--- src/rtl/nibble_serial_adder.sv ---
// -----------------------------------------------------------------------------
// nibble_serial_adder
//   Multi-cycle WIDTH-bit adder that reuses a single 4-bit ripple-carry stage
//   (fulladder4bit). One operand pair is accepted per operation. The design
//   adds one nibble per clock, least-significant nibble first. The carry
//   between nibbles passes through a register.
//
// Ports
//   clk        : clock; all state changes on the rising edge
//   rst_n      : asynchronous active-low reset
//   in_valid   : a/b/c_in carry a valid operand pair
//   in_ready   : block is idle and can accept an operand pair
//   a, b       : WIDTH-bit operands
//   c_in       : carry into nibble 0
//   out_valid  : sum/c_out hold a completed result
//   out_ready  : consumer takes the result
//   sum        : registered WIDTH-bit sum
//   c_out      : registered carry out of the top nibble
// -----------------------------------------------------------------------------

// 4-bit ripple-carry adder stage: {c_out, sum} = a + b + c_in.
module fulladder4bit (
  input  logic [3:0] a,
  input  logic [3:0] b,
  input  logic       c_in,
  output logic [3:0] sum,
  output logic       c_out
);

  logic [4:0] carry;

  always_comb begin
    // NOTE: combinational logic uses blocking '=' so each bit sees the carry
    // produced by the previous iteration in the same evaluation. Every output
    // gets a default first, so no path can leave a latch behind.
    carry    = '0;
    sum      = '0;
    carry[0] = c_in;
    for (int i = 0; i < 4; i++) begin
      sum[i]       = a[i] ^ b[i] ^ carry[i];
      carry[i + 1] = (a[i] & b[i]) | (carry[i] & (a[i] ^ b[i]));
    end
    c_out = carry[4];
  end

endmodule

module nibble_serial_adder #(
  parameter int WIDTH = 16
) (
  input  logic             clk,
  input  logic             rst_n,
  input  logic             in_valid,
  output logic             in_ready,
  input  logic [WIDTH-1:0] a,
  input  logic [WIDTH-1:0] b,
  input  logic             c_in,
  output logic             out_valid,
  input  logic             out_ready,
  output logic [WIDTH-1:0] sum,
  output logic             c_out
);

  localparam int NIBBLES = WIDTH / 4;
  // The index is kept at least one bit wide, so WIDTH=4 still has a legal register.
  localparam int IDX_W   = (NIBBLES > 1) ? $clog2(NIBBLES) : 1;
  localparam logic [IDX_W-1:0] LAST_IDX = IDX_W'(NIBBLES - 1);

  typedef enum logic [1:0] {
    IDLE = 2'd0,
    RUN  = 2'd1,
    DONE = 2'd2
  } state_t;

  state_t           state;
  logic [IDX_W-1:0] idx;
  logic [WIDTH-1:0] a_q;
  logic [WIDTH-1:0] b_q;
  logic             carry_q;

  logic [3:0]       nib_a;
  logic [3:0]       nib_b;
  logic [3:0]       nib_sum;
  logic             nib_cout;

  // The shared adder stage always sees the current nibble of the latched operands.
  assign nib_a = a_q[4*idx +: 4];
  assign nib_b = b_q[4*idx +: 4];

  fulladder4bit u_stage (
    .a     (nib_a),
    .b     (nib_b),
    .c_in  (carry_q),
    .sum   (nib_sum),
    .c_out (nib_cout)
  );

  // The handshake outputs come straight from the registered state.
  assign in_ready  = (state == IDLE);
  assign out_valid = (state == DONE);

  always_ff @(posedge clk or negedge rst_n) begin
    if (!rst_n) begin
      state   <= IDLE;
      idx     <= '0;
      a_q     <= '0;
      b_q     <= '0;
      carry_q <= 1'b0;
      sum     <= '0;
      c_out   <= 1'b0;
    end else begin
      // NOTE: sequential state uses non-blocking '<=' so every register samples
      // values from before the edge, independent of statement order.
      case (state)
        IDLE: begin
          if (in_valid) begin
            a_q     <= a;
            b_q     <= b;
            carry_q <= c_in;
            idx     <= '0;
            sum     <= '0;
            state   <= RUN;
          end
        end

        RUN: begin
          sum[4*idx +: 4] <= nib_sum;
          carry_q         <= nib_cout;
          if (idx == LAST_IDX) begin
            c_out <= nib_cout;
            idx   <= '0;
            state <= DONE;
          end else begin
            idx <= idx + 1'b1;
          end
        end

        DONE: begin
          // The result stays held until the consumer takes it. The next accept
          // is possible only from IDLE, on a later edge.
          if (out_ready) begin
            state <= IDLE;
          end
        end

        default: state <= IDLE;
      endcase
    end
  end

endmodule

--- config.mk ---
export PLATFORM = asap7
export DESIGN_NAME = nibble_serial_adder
export DESIGN_NICKNAME = d
export VERILOG_FILES = /design/src/rtl/nibble_serial_adder.sv
export SDC_FILE = /design/constraint.sdc
export NUM_CORES = 1
export LEC_CHECK = 0
export CAP_MARGIN = 40
export CORE_ASPECT_RATIO = 2
export CORE_UTILIZATION = 50
export CORNER = TC
export CTS_CLUSTER_SIZE = 10
export DETAILED_ROUTE_END_ITERATION = 10
export DONT_BUFFER_PORTS = 1
export GPL_ROUTABILITY_DRIVEN = 1
export MAX_ROUTING_LAYER = M5
export PLACE_DENSITY = 0.66
export SLEW_MARGIN = 40
export SYNTH_ARGS = -nofsm -noshare
export SYNTH_HDL_FRONTEND = slang
export SYNTH_SLANG_ARGS = --single-unit
--- constraint.sdc ---
# times in ps, capacitances in fF
create_clock -name clk -period 907 [get_ports clk]
set_clock_uncertainty 10 [all_clocks]
set_input_delay 90.7 -clock clk [delete_from_list [all_inputs] [get_ports clk]]
set_output_delay 90.7 -clock clk [all_outputs]
set_load 2 [all_outputs]
==> results of run 1 <==
==> per-layer routing <==
metal / GRT usage / vias up / wire length (µm)
M7: - / - / 0
M6: - / 0 / 0
M5: 0.0343 / 0 / 40
M4: 0.0233 / 28 / 42
M3: 0.150 / 94 / 351
M2: 0.147 / 1291 / 242
M1: - / 878 / -
==> cells in the mapped netlist (all sizes together) <==
library cell  number
FA                 4
OA211              8
OR2                6
INV               35
AOI21              1
NAND2             18
AND2              15
TIEHI              1
AO21              42
OAI22             18
OA21               5
OR4                2
BUF               18
OR3                4
NOR2              25
OAI21              6
AND3               1
DFFASRHQN         54
==> final cells by class <==
cell class                      count  area (µm²)
Fill cell                         447        36.2
Sequential cell                    54        20.5
Multi-Input combinational cell    155        16.3
Tap cell                           94        2.74
Tie cell                           54        2.36
Inverter                           35        1.59
Clock buffer                        6       0.685
Timing Repair Buffer                4       0.437
Clock inverter                      1      0.0729
==> cells by family (layout without fill, tap and decap cells) <==
family / Yosys count / in the layout / synth area share
compound gates: 80 / 80 / 0.215
fa+ha+maj: 4 / 4 / 0.0199
buf+inv: 53 / 46 / 0.101
flops: 54 / 54 / 0.500
other cells: 1 / 54 / 0.00107
simple gates: 71 / 71 / 0.164
==> report_power, final <==
part	internal, mW	total (mW)	leakage, nW	switching [mW]
logic	0.0941	0.222	14.9	0.128
clock network	0.0142	0.0353	0.912	0.0211
registers	0.114	0.145	9.03	0.0311
total	0.222	0.402	24.9	0.180
==> sequential cells by signal, summed over array words and instances, names as in the netlist <==
name / count
a_q: 16
b_q: 16
c_out: 1
carry_q: 1
idx: 2
state: 2
sum: 16
==> repair_timing <==
action                                 CTS  global route
endpoints found under the hold margin   54             0
setup endpoints to repair                0             0
hold buffers                             1             0
==> worst max path at each step <==
stage / startpoint / to / slack, ps / cells past startpoint
floorplan: idx[1] / sum[11] / 435 / 12
global placement: idx[1] / sum[7] / 340 / 10
detailed placement: idx[0] / sum[11] / 399 / 10
CTS: idx[0] / sum[11] / 392 / 10
global route: idx[0] / sum[7] / 374 / 10
finish: idx[0] / sum[7] / 394 / 10
==> stage by stage <==
step | power [mW] | cells | instance area (µm²)
floorplan | 0.361 | 316 | 43.3
global placement | 0.364 | 392 | 43.5
detailed placement | 0.368 | 395 | 43.8
CTS | 0.404 | 403 | 44.7
global route | 0.418 | 403 | 44.7
finish | 0.402 | 403 | 44.7
==> impl_metrics.toml, run 1 <==
[finish]
areaGrowthSynthToFinish_pct = 9.08
layout-drive-gt1-share = 0.227
nets = 350
final_cell_mix = "DFFASRHQNx1, TIEHIx1, INVx1"
finalCoreUtilization = 0.552
insertedDiodeCount = 0

[critical_path]
crit_buf_inv = 3
cp-start-kind = "flop"
cp.arrival_ps = 541
crit_top_cell = "FAx1"
r2r_setup_slack_ps = 394
crit_type = "reg2reg"
crit_family = "adder cells"
crit_path_end_kind = "flop"
path_cells = "OA211x2 > INVx1 > OA21x2 > FAx1 > FAx1 > INVx1 > FAx1 > INVx1 > FAx1 > OAI22x1"
worst_path_max_delay_cell = "FAx1"
cp.required_ps = 935
reg2reg_from = "idx[0]"
cp_max_fo = 17
r2r_end = "sum[7]"
reg2reg_depth = 10
cp_slowest_stage_delay_ps = 119

[placed_design]
gp_congestion = 0.525
io_buffers = 0
pre_cts_slack_ps = 399
place_hpwl_um = 520

[floorplanning]
die_w_um = 8.40
num_rows = 47
num_io_pins = 56
start_util = 0.506
die-height_um = 14.8
core_area_um2 = 80.9
die_area_um2 = 124

[hold_path]
min_from = "a[3]"
hold_path_end = "a_q[3]"
hold_class = "in2reg"
holdPathStages = 1

[grt]
grt_overflow = 0
grt_start_max_net_pins = 57
track_usage = 0.0945
grt_pass1_vias = 2277
grt_pass1_wl_um = 1110

[detailed_routing]
drt-total-wl_um = 676
wl_per_cell_um = 1.68
drt_iter0_markers = 26
drcViolationCount = 0
vias = 2291
via_per_inst = 5.68
dr.pass1.iters = 3
antenna_left = 0

[clocking]
cts_max_path_buffers = 2
cts_sinks = 54
clk_pin_slew_ps = 29
htree_num_levels = 2
cts_resized = 0
numCtsBuffers = 5
cts_setup_buffers = 0
cts_root_buf = "BUFx4"
cts_tree = "done"
clkLatencyLatePin_ps = 59

[sta]
tns_ps = 0
worstMarginPinSlew_ps = 176
finalCritPeriodShare = 0.566
rsz0062_at_grt = "no"
slew_viol_final = 0
fin_ws_ps = 394
setup-violations-final = 0
holdWs_ps = 20.6
hold_violations = 0
max_clock_freq_ghz = 1.95
period_needed_ps = 513
relSlewSlack = 0.451

[run_status]
status = "finished, final reports clean"

[synth]
seq_area_frac_synth = 0.500
synth_area_leaders = "DFFASRHQNx1, OAI22x1, AO21x1"
synth_area_per_cell_um2 = 0.156
syn_area_um2 = 41.0
synth-seq-cells = 54
syn_inst = 263
yosysUniqueCellTypes = 28
synth_warnings = 1
netlist.top_cell.by_area = "DFFASRHQNx1"
synth.top_cell.area_share = 0.500

[pwr]
p_leak_nw = 24.9
power_density_nw_per_um2 = 9000
vdd_drop_max_mv = 2.10

[run]
drv_cap = 0
No activity file was read; power rests on OpenSTA's default activity.
==> run 2, diff against run 1 <==
==> constraint.sdc (replaced) <==
# times in ps, capacitances in fF
create_clock -name clk -period 490 [get_ports clk]
set_clock_uncertainty 10 [all_clocks]
set_input_delay 49 -clock clk [delete_from_list [all_inputs] [get_ports clk]]
set_output_delay 49 -clock clk [all_outputs]
set_load 2 [all_outputs]
==> run 2 against run 1 <==
Effect of this change: sequential power rose by 83%; critical path depth rose by 1; highest routed layer unchanged; count of clock-buffer cells in the layout rose by 2; largest cell class unchanged; largest power group unchanged; design area rose by 11%.
==> impl_metrics.toml, run 2 (synthesis gave the netlist of run 1 again) <==
[sta]
hold_violations = 0
max_clock_freq_ghz = 2.28
finalCritPeriodShare = 0.895
tns_ps = 0
worstMarginPinSlew_ps = 160
holdWs_ps = 1.80
fin_ws_ps = 51.5
setup-violations-final = 0
relSlewSlack = 0.499
period_needed_ps = 438
rsz0062_at_grt = "no"
slew_viol_final = 0

[pwr]
p_leak_nw = 29.8
power_density_nw_per_um2 = 16700
vdd_drop_max_mv = 4.56

[clocking]
numCtsBuffers = 5
cts_resized = 0
cts_root_buf = "BUFx4"
clkLatencyLatePin_ps = 59
cts_sinks = 54
cts_tree = "done"
clk_pin_slew_ps = 27
htree_num_levels = 2
cts_max_path_buffers = 2

[finish]
final_cell_area_um2 = 49.6
areaGrowthSynthToFinish_pct = 21.1
layout-drive-gt1-share = 0.363
layout_commonest_cell = "BUFx2"
reg_top3 = "a_q (16), b_q (16), sum (16)"
final_cell_mix = "BUFx2, DFFASRHQNx1, TIEHIx1"
fin_cells = 469
num-fill-cells = 442
nets = 415
insertedDiodeCount = 0

[placed_design]
gp_congestion = 0.540
io_buffers = 0
placedCellCount = 399
pre_cts_slack_ps = 7.17
place_hpwl_um = 531
place_area_um2 = 44.1

[grt]
grt_pass1_wl_um = 1180
track_usage = 0.0996
grt_start_max_net_pins = 57
grt_pass1_vias = 2531
grt_overflow = 0

[hold_path]
hold_class = "in2async"

[floorplanning]
die_w_um = 8.40
core_area_um2 = 80.9
num_io_pins = 56
die-height_um = 14.8
die_area_um2 = 124
num_rows = 47
start_util = 0.506

[critical_path]
crit_type = "reg2reg"
cp.arrival_ps = 467
cp_max_fo = 14
cp-start-kind = "flop"
crit_path_end_kind = "flop"
cp.required_ps = 519

[run_status]
status = "finished, final reports clean"

[detailed_routing]
drt-total-wl_um = 723
drcViolationCount = 0
drt_iter0_markers = 52
via_per_inst = 5.50
antenna_left = 0
dr.pass1.iters = 3
vias = 2581
wl_per_cell_um = 1.54

[run]
drv_cap = 0
run 2: cell count changes in the layout (fill, tap and decap cells not counted):
| cell | delta |
|---|---|
| BUFx10 | +1 |
| INVx3 | -1 |
| BUFx6f | -1 |
| BUFx3 | +7 |
| BUFx2 | +61 |
| BUFx4f | -1 |
run 2: final timing paths:
kind | slack [ps] | cells past startpoint | from | to
worst max-delay path | 52 | 11 | idx[1] | sum[15]
worst min-delay path | 2 | 1 | rst_n | c_out
worst max register to register | 52 | 11 | idx[1] | sum[15]
worst min register to register | 47 | 1 | sum[0] | sum[0]
max in group asynchronous | 431 | 1 | rst_n | a_q[1]
min in group clk | 5 | 3 | in_valid | carry_q
run 2: report_power, final:
group	switching (mW)	total (mW)	internal [mW]
clock network	0.0383	0.0742	0.0359
registers	0.0546	0.266	0.211
logic	0.257	0.489	0.232
run 2: layer usage:
metal  global-route usage  wire length, µm  vias up  part of all wire
M1                      -                -     1009                 -
M3                  0.169              396      116              0.55
M5                 0.0308               32        0             0.044
M6                      -                0        0                 0
M2                  0.148              245     1428              0.34
M7                      -                0        -                 0
M4                 0.0223               48       28             0.066
run 2: critical path: stages, from the launching register on:
cell	delay (ps)
DFFASRHQNx1	97
BUFx3	47
NAND2x1	11
OA211x2	36
AO21x1	28
FAx1	24
INVx1	20
FAx1	24
INVx1	19
FAx1	59
BUFx3	28
OAI22x1	13
run 2: per-stage QoR:
stage / total power [mW] / util
finish: 0.828 / 0.613
global route: 0.862 / 0.613
CTS: 0.832 / 0.613
detailed placement: 0.705 / 0.545
global placement: 0.702 / 0.545
floorplan: 0.669 / -
run 2: cell type report:
class | count | area [µm²] | share of cell area
Tie cell | 54 | 2.36 | 0.0476
Multi-Input combinational cell | 155 | 16.3 | 0.329
Timing Repair Buffer | 69 | 5.16 | 0.104
Inverter | 35 | 1.59 | 0.0320
Clock buffer | 8 | 0.962 | 0.0194
Sequential cell | 54 | 20.5 | 0.413
Tap cell | 94 | 2.74 | 0.0553
run 2: timing repair:
item | 4_1_cts | 5_1_grt
hold buffers | 61 | 0
hold endpoints to repair | 89 | 0
setup buffers | 1 | 0
setup endpoints to repair | 1 | 0
